--- src/rtl/shift_sequencer.sv ---
// shift_sequencer: parallel-in / serial-out sequencer.
// A one-word holding register decouples the producer handshake from the
// serializer. Words are shifted out MSB first. Each bit is flagged with
// first/last markers. Optional idle gap cycles separate words.
module shift_sequencer #(
  parameter int WIDTH = 4,
  parameter int GAP   = 0
) (
  input  logic             CLK,
  input  logic             RESET,
  input  logic [WIDTH-1:0] I_DATA,
  input  logic             I_VALID,
  output logic             I_READY,
  input  logic             STALL,
  output logic             SER_O,
  output logic             SER_VALID,
  output logic             SER_FIRST,
  output logic             SER_LAST,
  output logic             BUSY,
  output logic             DONE
);

  localparam int CNT_W = $clog2(WIDTH);
  localparam int GAP_W = (GAP > 1) ? $clog2(GAP) : 1;
  localparam logic [CNT_W-1:0] CNT_MAX  = CNT_W'(WIDTH - 1);
  localparam logic [GAP_W-1:0] GAP_LOAD = (GAP > 0) ? GAP_W'(GAP - 1) : '0;

  typedef enum logic [1:0] {IDLE, SHIFT, GAPW} state_t;

  state_t             state_q, state_d;
  logic [WIDTH-1:0]   shreg_q, shreg_d;
  logic [CNT_W-1:0]   cnt_q, cnt_d;
  logic [GAP_W-1:0]   gap_q, gap_d;
  logic [WIDTH-1:0]   hold_data_q, hold_data_d;
  logic               hold_valid_q, hold_valid_d;
  logic               done_q, done_d;

  // State register: every flop updates together; reset drops both words in flight.
  always_ff @(posedge CLK) begin
    if (RESET) begin
      state_q      <= IDLE;
      shreg_q      <= '0;
      cnt_q        <= '0;
      gap_q        <= '0;
      hold_data_q  <= '0;
      hold_valid_q <= 1'b0;
      done_q       <= 1'b0;
    end else begin
      state_q      <= state_d;
      shreg_q      <= shreg_d;
      cnt_q        <= cnt_d;
      gap_q        <= gap_d;
      hold_data_q  <= hold_data_d;
      hold_valid_q <= hold_valid_d;
      done_q       <= done_d;
    end
  end

  // Next-state logic: producer accept, shifting, gap timing, and hold-to-shifter load.
  always_comb begin
    logic load;
    state_d      = state_q;
    shreg_d      = shreg_q;
    cnt_d        = cnt_q;
    gap_d        = gap_q;
    hold_data_d  = hold_data_q;
    hold_valid_d = hold_valid_q;
    done_d       = 1'b0;
    load         = 1'b0;

    // Accept only into an empty hold, so an accept never coincides with a load.
    if (I_VALID && !hold_valid_q) begin
      hold_data_d  = I_DATA;
      hold_valid_d = 1'b1;
    end

    case (state_q)
      IDLE: begin
        load = hold_valid_q;
      end
      SHIFT: begin
        if (!STALL) begin
          if (cnt_q != '0) begin
            shreg_d = {shreg_q[WIDTH-2:0], 1'b0};
            cnt_d   = cnt_q - 1'b1;
          end else begin
            done_d = 1'b1;
            if (GAP > 0) begin
              state_d = GAPW;
              gap_d   = GAP_LOAD;
            end else if (hold_valid_q) begin
              load = 1'b1;
            end else begin
              state_d = IDLE;
            end
          end
        end
      end
      GAPW: begin
        if (gap_q == '0) begin
          if (hold_valid_q) begin
            load = 1'b1;
          end else begin
            state_d = IDLE;
          end
        end else begin
          gap_d = gap_q - 1'b1;
        end
      end
      default: begin
        state_d = IDLE;
      end
    endcase

    // The hold is only read when it was already full before this edge.
    if (load) begin
      shreg_d      = hold_data_q;
      cnt_d        = CNT_MAX;
      hold_valid_d = 1'b0;
      state_d      = SHIFT;
    end
  end

  // Output decode: serial flags come from registered state only.
  always_comb begin
    SER_VALID = (state_q == SHIFT);
    SER_O     = SER_VALID && shreg_q[WIDTH-1];
    SER_FIRST = SER_VALID && (cnt_q == CNT_MAX);
    SER_LAST  = SER_VALID && (cnt_q == '0);
    BUSY      = (state_q != IDLE) || hold_valid_q;
    I_READY   = !hold_valid_q;
    DONE      = done_q;
  end

endmodule

--- config.mk ---
export PLATFORM = asap7
export DESIGN_NAME = shift_sequencer
export DESIGN_NICKNAME = d
export VERILOG_FILES = /design/src/rtl/shift_sequencer.sv
export SDC_FILE = /design/constraint.sdc
export NUM_CORES = 1
export LEC_CHECK = 0
export BUFFER_PORTS_ARGS = -buffer_cell BUFx2_ASAP7_75t_R
export CAP_MARGIN = 25
export CORE_UTILIZATION = 52
export CORNER = TC
export CTS_CLUSTER_DIAMETER = 50
export DETAILED_ROUTE_END_ITERATION = 7
export PLACE_DENSITY = 0.77
export SETUP_SLACK_MARGIN = 40.0
export SYNTH_ARGS = -nofsm -noshare
export SYNTH_HDL_FRONTEND = slang
export SYNTH_SLANG_ARGS = --single-unit
export TNS_END_PERCENT = 100
--- constraint.sdc ---
# times in ps, capacitances in fF
create_clock -name CLK -period 265 [get_ports CLK]
set_input_delay 53 -clock CLK [delete_from_list [all_inputs] [get_ports CLK]]
set_output_delay 53 -clock CLK [all_outputs]
set_load 2 [all_outputs]
==> results of run 1 <==
==> worst reg2reg max path: stages (launching register included) <==
cell      delay (ps)
DFFHQNx2          77
BUFx3             32
AO32x2            48
NOR2x1            20
AO32x1            28
==> kinds of logic after synthesis <==
family / synth area share [%]
and+or+nand+nor: 26.9
AOI/OAI and AO/OA: 21.9
buffers and inverters: 10.4
DFF: 40.9
==> routing by layer <==
metal  GRT usage, %  wire length, um  up-vias
M1                -                -      289
M2             11.5               57      336
M3             11.9               84       41
M4             3.36               19        8
M5             2.73                5        0
M6                0                0        0
M7                0                0        -
==> synthesized netlist by cell type <==
master	count	area (sq um)
DFFHQNx1	13	3.79
NAND2x1	13	1.14
INVx1	9	0.394
NOR2x1	6	0.525
OA211x2	6	0.700
AO21x1	4	0.350
AO32x1	4	0.467
OR3x1	4	0.350
AND2x2	2	0.175
AOI21x1	2	0.233
BUFx6f	2	0.292
AND3x1	1	0.0875
AND5x1	1	0.117
AOI211x1	1	0.175
BUFx3	1	0.0875
BUFx4f	1	0.117
INVx3	1	0.0729
OA21x2	1	0.102
OR4x1	1	0.102
==> state kept, by name (all words and copies together), names as in the netlist <==
| register | cells |
|---|---|
| hold_data_q | 4 |
| shreg_q | 4 |
| cnt_q | 2 |
| DONE | 1 |
| hold_valid_q | 1 |
| state_q | 1 |
==> repair_timing <==
action	in CTS	in global routing
endpoints found under the hold margin	0	0
endpoints found under the setup margin	5	7
pin swaps	2	0
cloned	0	0
resized for setup	7	1
hold buffers	0	0
setup buffers	4	2
==> power groups by stage <==
stage | Sequential (mW) | Clock [mW] | Combinational, mW
floorplan | 0.0720 | 0 | 0.0264
global placement | 0.0735 | 0 | 0.0286
detailed placement | 0.0736 | 0 | 0.0287
CTS | 0.0702 | 0.0340 | 0.0343
global route | 0.0704 | 0.0362 | 0.0379
finish | 0.0701 | 0.0336 | 0.0363
==> area by class of cell <==
type	count	area share, %
multi-input cells	46	39.0
flip-flops and latches	13	32.3
repair buffers	21	14.7
well taps	30	7.43
inverters	10	3.97
clock buffers	4	2.48
==> path summary, 6_finish.rpt <==
kind | start | end
setup / recovery | state_q[0] | SER_FIRST
hold / removal | RESET | state_q[0]
setup reg to reg | state_q[0] | shreg_q[2]
hold reg to reg | shreg_q[0] | shreg_q[0]
==> stage by stage <==
stage	util [%]	hold slack [ps]	worst slack, ps	cells	cell area, sq um
6_report	69.9	30.0	31.4	124	11.8
5_1_grt	69.9	29.3	26.2	124	11.8
4_1_cts	68.7	30.0	28.0	122	11.6
3_5_place_dp	63.9	69.5	43.5	114	10.8
3_3_place_gp	63.9	68.3	46.4	114	10.8
2_1_floorplan	-	63.4	49.4	73	9.27
==> flow_summary.ini, run 1 <==
[cells_and_area]
diodes = 0
seq_area_sq_um = 3.81
layout.nets = 103
drive_gt1_share_pct = 39.4
final_cell_mix = BUFx2, NAND2x1, DFFHQNx1
fillers = 98
final_common_cell = BUFx2
area_growth_pct = 26.9
multi_input_area_sq_um = 4.59

[clocking]
cts_tree = done
clk_pin_slew_ps = 23
clk_path_buf_depth = 2
cts_made_buffers = 3
clock_latency_ps = 41
cts-root-buf = BUFx2
clock_sinks = 13
cts_max_level = 1

[routing]
vias = 674
vias_per_cell = 5.44
ant_nets = 0
drcViolationCount = 0
dr.pass1.iters = 3
wl_um = 166
drt-initial-drc-count = 15
post_drt_wl_per_cell_um = 1.34

[critical_path]
crit_chain = OR3x1 -> INVx1 -> BUFx3
reg2reg_setup_slack_ps = 48
crit_arrival_ps = 181
cpPeakStageDelay_ps = 77
critPathMaxFanout = 6
reg2regPathDepth = 4
start_kind = register
criticalPathCategory = reg2out
cp_top_family = flip-flops
crit_path_top_delay_cell = DFFHQNx2
crit_buf_inv = 2
worstPathRequired_ps = 212
cp-end-kind = output port
cp.depth = 3

[status]
status = complete, no violations

[global_routing]
grt_pass1_wl_um = 272
grt_pass1_vias = 649
overflow = 0
grt_max_degree = 9
grt_use_total_pct = 6.01

[sta]
worst_pin_slew_ps = 69.4
finalHoldViolCount = 0
drv_slew = 0
finalSetupViolations = 0
period_needed_ps = 234
max_freq_mhz = 4280
slew_headroom_pct = 78.3
skew_ps = 2.51
fin_tns_setup_ps = 0
fin_crit_sh_pct = 88.2
rsz0062_at_grt = true

[power_and_ir_drop]
ir_worst_vdd_mv = 2.80
p_switching_mw = 0.0409
power_density_nw_per_um2 = 11900
switching_share_pct = 29.2
p_total_mw = 0.140
leakagePower_nw = 10.1
power_frac_clock_pct = 24.0
intPower_mw = 0.0991
p_comb_share_pct = 25.9
pwr-share-seq_pct = 50.1

[place]
io_buffers = 14
dpl.hpwl_um = 114
gp_congestion = 0.522

[logic_synthesis]
yosysWarningCount = 1
synth_cell_type_count = 19
synthCells = 73
synth-seq-area-share_pct = 40.9
synth_nets = 81
synth_area_sq_um = 9.27
ys_seq_elements = 13
synth.avg_cell_area_sq_um = 0.127

[hold_path]
hp-class = in2reg
hold_depth = 2

[floorplan]
die_w_um = 6.22
ioPinCount = 15
rows = 15
coreArea_sq_um = 16.8
initial_utilization_pct = 55.1
die_h_um = 6.22
die-area_sq_um = 38.7

[run]
drv_cap = 0
No activity file was read; power rests on OpenSTA's default activity.
==> inputs of run 2 (changes only) <==
--- a/config.mk
+++ b/config.mk
@@ -12,6 +12,7 @@
 export CTS_CLUSTER_DIAMETER = 50
 export DETAILED_ROUTE_END_ITERATION = 7
 export PLACE_DENSITY = 0.77
+export REMOVE_ABC_BUFFERS = 1
 export SETUP_SLACK_MARGIN = 40.0
 export SYNTH_ARGS = -nofsm -noshare
 export SYNTH_HDL_FRONTEND = slang
==> run 2 against run 1 <==
Effect of this change:
- critical path depth unchanged
- clock power up 1%
- combinational power shrank 4%
- register-to-register slack improved by 2 ps
- highest routed layer unchanged
==> flow_summary.ini, run 2 (same netlist as run 1, synthesis figures left out) <==
[sta]
finalSetupViolations = 0
worst_pin_slew_ps = 68.4
period_needed_ps = 236
fin_crit_sh_pct = 89.0
drv_slew = 0
slew_headroom_pct = 78.6
skew_ps = 2.51
timing.final.ws_setup_ps = 29.0
rsz0062_at_grt = true
finalHoldViolCount = 0
fin_tns_setup_ps = 0
max_freq_mhz = 4240

[floorplan]
die_w_um = 6.22
coreArea_sq_um = 16.8
initial_utilization_pct = 55.1
die_h_um = 6.22
die-area_sq_um = 38.7
rows = 15
ioPinCount = 15

[critical_path]
crit_arrival_ps = 183
cp-end-kind = output port
start_kind = register
criticalPathCategory = reg2out
cpPeakStageDelay_ps = 70
crit_path_top_delay_cell = DFFHQNx1
worstPathRequired_ps = 212
crit_chain = AND2x2 -> AND2x2 -> BUFx3
crit_path_frequent_cell = AND2x2
critPathMaxFanout = 6

[global_routing]
grt_pass1_vias = 655
overflow = 0
grt_max_degree = 9
grt_pass1_wl_um = 261
grt_use_total_pct = 5.58

[power_and_ir_drop]
p_switching_mw = 0.0405
power_density_nw_per_um2 = 12000
power_frac_clock_pct = 24.5
intPower_mw = 0.0982
switching_share_pct = 29.2
pwr-share-seq_pct = 50.5
ir_worst_vdd_mv = 3.06
p_comb_share_pct = 25.0
leakagePower_nw = 9.69

[routing]
wl_um = 149
wl_m4_um = 19
vias_per_cell = 5.58
vias = 686
wl_m3_um = 61
drt-initial-drc-count = 21
post_drt_wl_per_cell_um = 1.21
wl_m2_um = 61
drcViolationCount = 0
dr.pass1.iters = 2
ant_nets = 0

[cells_and_area]
final_cell_mix = BUFx2, NAND2x1, DFFHQNx1
largestRegisters = hold_data_q (4), shreg_q (4), cnt_q (2)
drive_gt1_share_pct = 37.6
layout.nets = 102
final_common_cell = BUFx2
final_util_pct = 68.7
design_area_sq_um = 11.6
area_growth_pct = 24.7
diodes = 0

[clocking]
cts_made_buffers = 3
cts_tree = done
clk_path_buf_depth = 2
ctsHoldBuffers = 0
cts-root-buf = BUFx2
clock_latency_ps = 41
clock_sinks = 13
cts_max_level = 1
clk_pin_slew_ps = 24

[place]
io_buffers = 14
gp_congestion = 0.504
dpl.hpwl_um = 110
post_dp_cell_area_sq_um = 10.8
preCtsSetupSlack_ps = 55.0

[run]
drv_cap = 0

[hold_path]
hp-class = in2reg

[status]
status = complete, no violations
run 2: power by group through the flow:
stage | Combinational, mW | Clock [mW] | Sequential, mW
4_1_cts | 0.0345 | 0.0342 | 0.0700
3_3_place_gp | 0.0298 | 0 | 0.0730
5_1_grt | 0.0361 | 0.0367 | 0.0704
3_5_place_dp | 0.0300 | 0 | 0.0729
2_1_floorplan | 0.0201 | 0 | 0.0739
6_report | 0.0347 | 0.0340 | 0.0701
run 2: per-stage QoR:
step | hold slack (ps) | std cells | power, mW
6_report | 29.5 | 123 | 0.139
5_1_grt | 28.8 | 123 | 0.143
4_1_cts | 29.1 | 123 | 0.139
3_5_place_dp | 67.3 | 115 | 0.103
3_3_place_gp | 67.6 | 115 | 0.103
2_1_floorplan | 47.7 | 69 | 0.0940
run 2: cell type report:
class / count / area (sq um)
Sequential cell: 13 / 3.81
Multi-Input combinational cell: 46 / 4.52
Fill cell: 103 / 5.28
Timing Repair Buffer: 20 / 1.60
Clock buffer: 4 / 0.292
Inverter: 10 / 0.467
Tap cell: 30 / 0.875
run 2: path summary, 6_finish.rpt:
path         startpoint          to  slack [ps]  cells past startpoint
min reg2reg  shreg_q[0]  shreg_q[0]          68                      2
min               RESET  state_q[0]          29                      2
max            cnt_q[1]    SER_LAST          29                      3
max reg2reg  state_q[0]  shreg_q[1]          50                      5
run 2: critical path: cells and delay by family, from the launching register on:
kind / cells / cell delay [ps]
buffers and inverters: 1 / 18
and+or+nand+nor: 2 / 52
DFF: 1 / 70
run 2: timing repair:
item | 4_1_cts | 5_1_grt
setup buffers | 4 | 0
setup endpoints to repair | 3 | 4
gates resized for setup | 3 | 2
pin swaps | 1 | 1
hold endpoints to repair | 0 | 0
run 2: routing by layer:
layer | track usage (%) | vias to the layer above | share of wire (%)
M6 | 0 | 0 | 0
M1 | - | 287 | -
M4 | 3.13 | 8 | 13
M5 | 2.97 | 0 | 5.4
M2 | 11.7 | 344 | 41
M7 | 0 | - | 0
M3 | 9.82 | 47 | 41
==> inputs of run 3 (changes only) <==
--- a/config.mk
+++ b/config.mk
@@ -7,6 +7,7 @@
 export LEC_CHECK = 0
 export BUFFER_PORTS_ARGS = -buffer_cell BUFx2_ASAP7_75t_R
 export CAP_MARGIN = 25
+export CORE_MARGIN = 1.5
 export CORE_UTILIZATION = 52
 export CORNER = TC
 export CTS_CLUSTER_DIAMETER = 50
==> run 3 against run 2 <==
Effect of this change:
- sequential share of layout area decreased by 1.2 points
- non-clock buffer count increased by 2
- largest power group unchanged
- critical path type unchanged
- via count decreased by 1.2%
- critical endpoint is now SER_FIRST
- core utilization increased by 2.4 points
- count of clock-buffer cells in the layout unchanged
- largest cell class unchanged
- highest routed layer unchanged
- clock power increased by 38%
- sequential cell count unchanged
- die area increased by 35%
==> flow_summary.ini, run 3 (same netlist as run 1, synthesis figures left out) <==
[place]
dpl.hpwl_um = 124
gp_congestion = 0.503
io_buffers = 14
preCtsSetupSlack_ps = 55.9
placed_cells = 115
post_dp_cell_area_sq_um = 10.8

[sta]
max_freq_mhz = 4350
fin_crit_sh_pct = 86.8
finalSetupViolations = 0
finalHoldViolCount = 0
rsz0062_at_grt = true
slew_headroom_pct = 78.0
whs_ps = 30.8
timing.final.ws_setup_ps = 35.1
fin_tns_setup_ps = 0
drv_slew = 0
period_needed_ps = 230
worst_pin_slew_ps = 70.6
skew_ps = 1.88

[clocking]
clk_pin_slew_ps = 26
clock_sinks = 13
cts_tree = done
cts_made_buffers = 3
ctsHoldBuffers = 0
clk_path_buf_depth = 2
cts-root-buf = BUFx2
clock_latency_ps = 41
cts_max_level = 1

[cells_and_area]
design_area_sq_um = 12.0
drive_gt1_share_pct = 37.9
area_growth_pct = 29.1
final_util_pct = 71.1
final_cell_mix = DFFHQNx1, NAND2x1, BUFx2
diodes = 0
fillers = 78
layout.nets = 104
largestRegisters = hold_data_q (4), shreg_q (4), cnt_q (2)
fin_cells = 125

[critical_path]
startpoint = state_q[0]
reg2regPathDepth = 5
reg2reg_setup_slack_ps = 49
worstPathRequired_ps = 212
r2r-end = shreg_q[2]
criticalPathCategory = reg2out
start_kind = register
crit_arrival_ps = 177
cp-end-kind = output port
r2r_start = state_q[0]
crit_end = SER_FIRST
critPathMaxFanout = 5

[status]
status = complete, no violations

[hold_path]
hp-class = in2reg

[floorplan]
die_h_um = 7.22
rows = 15
coreArea_sq_um = 16.8
initial_utilization_pct = 55.1
die-area_sq_um = 52.2
ioPinCount = 15
die_w_um = 7.22

[global_routing]
grt_pass1_wl_um = 279
grt_max_degree = 9
grt_use_total_pct = 4.17
overflow = 0
grt_pass1_vias = 689

[power_and_ir_drop]
power_density_nw_per_um2 = 12900
leakagePower_nw = 10.5
ir_worst_vdd_mv = 3.79
p_total_mw = 0.154

[routing]
dr.pass1.iters = 3
vias_per_cell = 5.42
ant_nets = 0
vias = 678
wl_um = 160
drcViolationCount = 0
post_drt_wl_per_cell_um = 1.28
drt-initial-drc-count = 36

[run]
drv_cap = 0
-- run 3: repair_timing --
action | CTS | global route
setup buffers | 6 | 0
endpoints found under the setup margin | 3 | 6
hold endpoints to repair | 0 | 0
pin swaps | 2 | 2
resized for setup | 2 | 4
cloned | 0 | 0
-- run 3: critical path, cell delays in order, from the launching register on --
cell and delay, ps:
DFFHQNx1 72, OR3x1 37, INVx1 9, BUFx3 18
-- run 3: layout make-up --
type / instances / area, sq um / share of cell area, %
clock buffer: 4 / 0.423 / 3.53
inverter: 10 / 0.467 / 3.90
multi-input combinational: 46 / 4.58 / 38.2
sequential: 13 / 3.79 / 31.7
tap: 30 / 0.875 / 7.31
timing repair buffer: 22 / 1.84 / 15.3
-- run 3: worst min-delay path by stage --
stage	from	end	slack, ps	cells past startpoint
6_report	RESET	shreg_q[0]	31	2
4_1_cts	RESET	shreg_q[0]	31	2
5_1_grt	RESET	shreg_q[0]	31	2
3_3_place_gp	shreg_q[0]	shreg_q[0]	69	2
2_1_floorplan	RESET	shreg_q[0]	48	1
3_5_place_dp	shreg_q[0]	shreg_q[0]	69	2
-- run 3: where the power goes --
part           switching (mW)  leakage [nW]  internal (mW)  total, mW
Clock                  0.0197         0.512         0.0274     0.0470
Combinational          0.0181          7.03         0.0194     0.0375
Sequential            0.00442          2.91         0.0651     0.0695
Total                  0.0422          10.5          0.112      0.154
-- run 3: layer usage --
metal	share of wire [%]	track usage (%)	wire, um
M7	0	0	0
M6	0	0	0
M5	3.1	1.33	5
M4	13	2.21	21
M3	46	8.21	74
M2	37	8.60	59
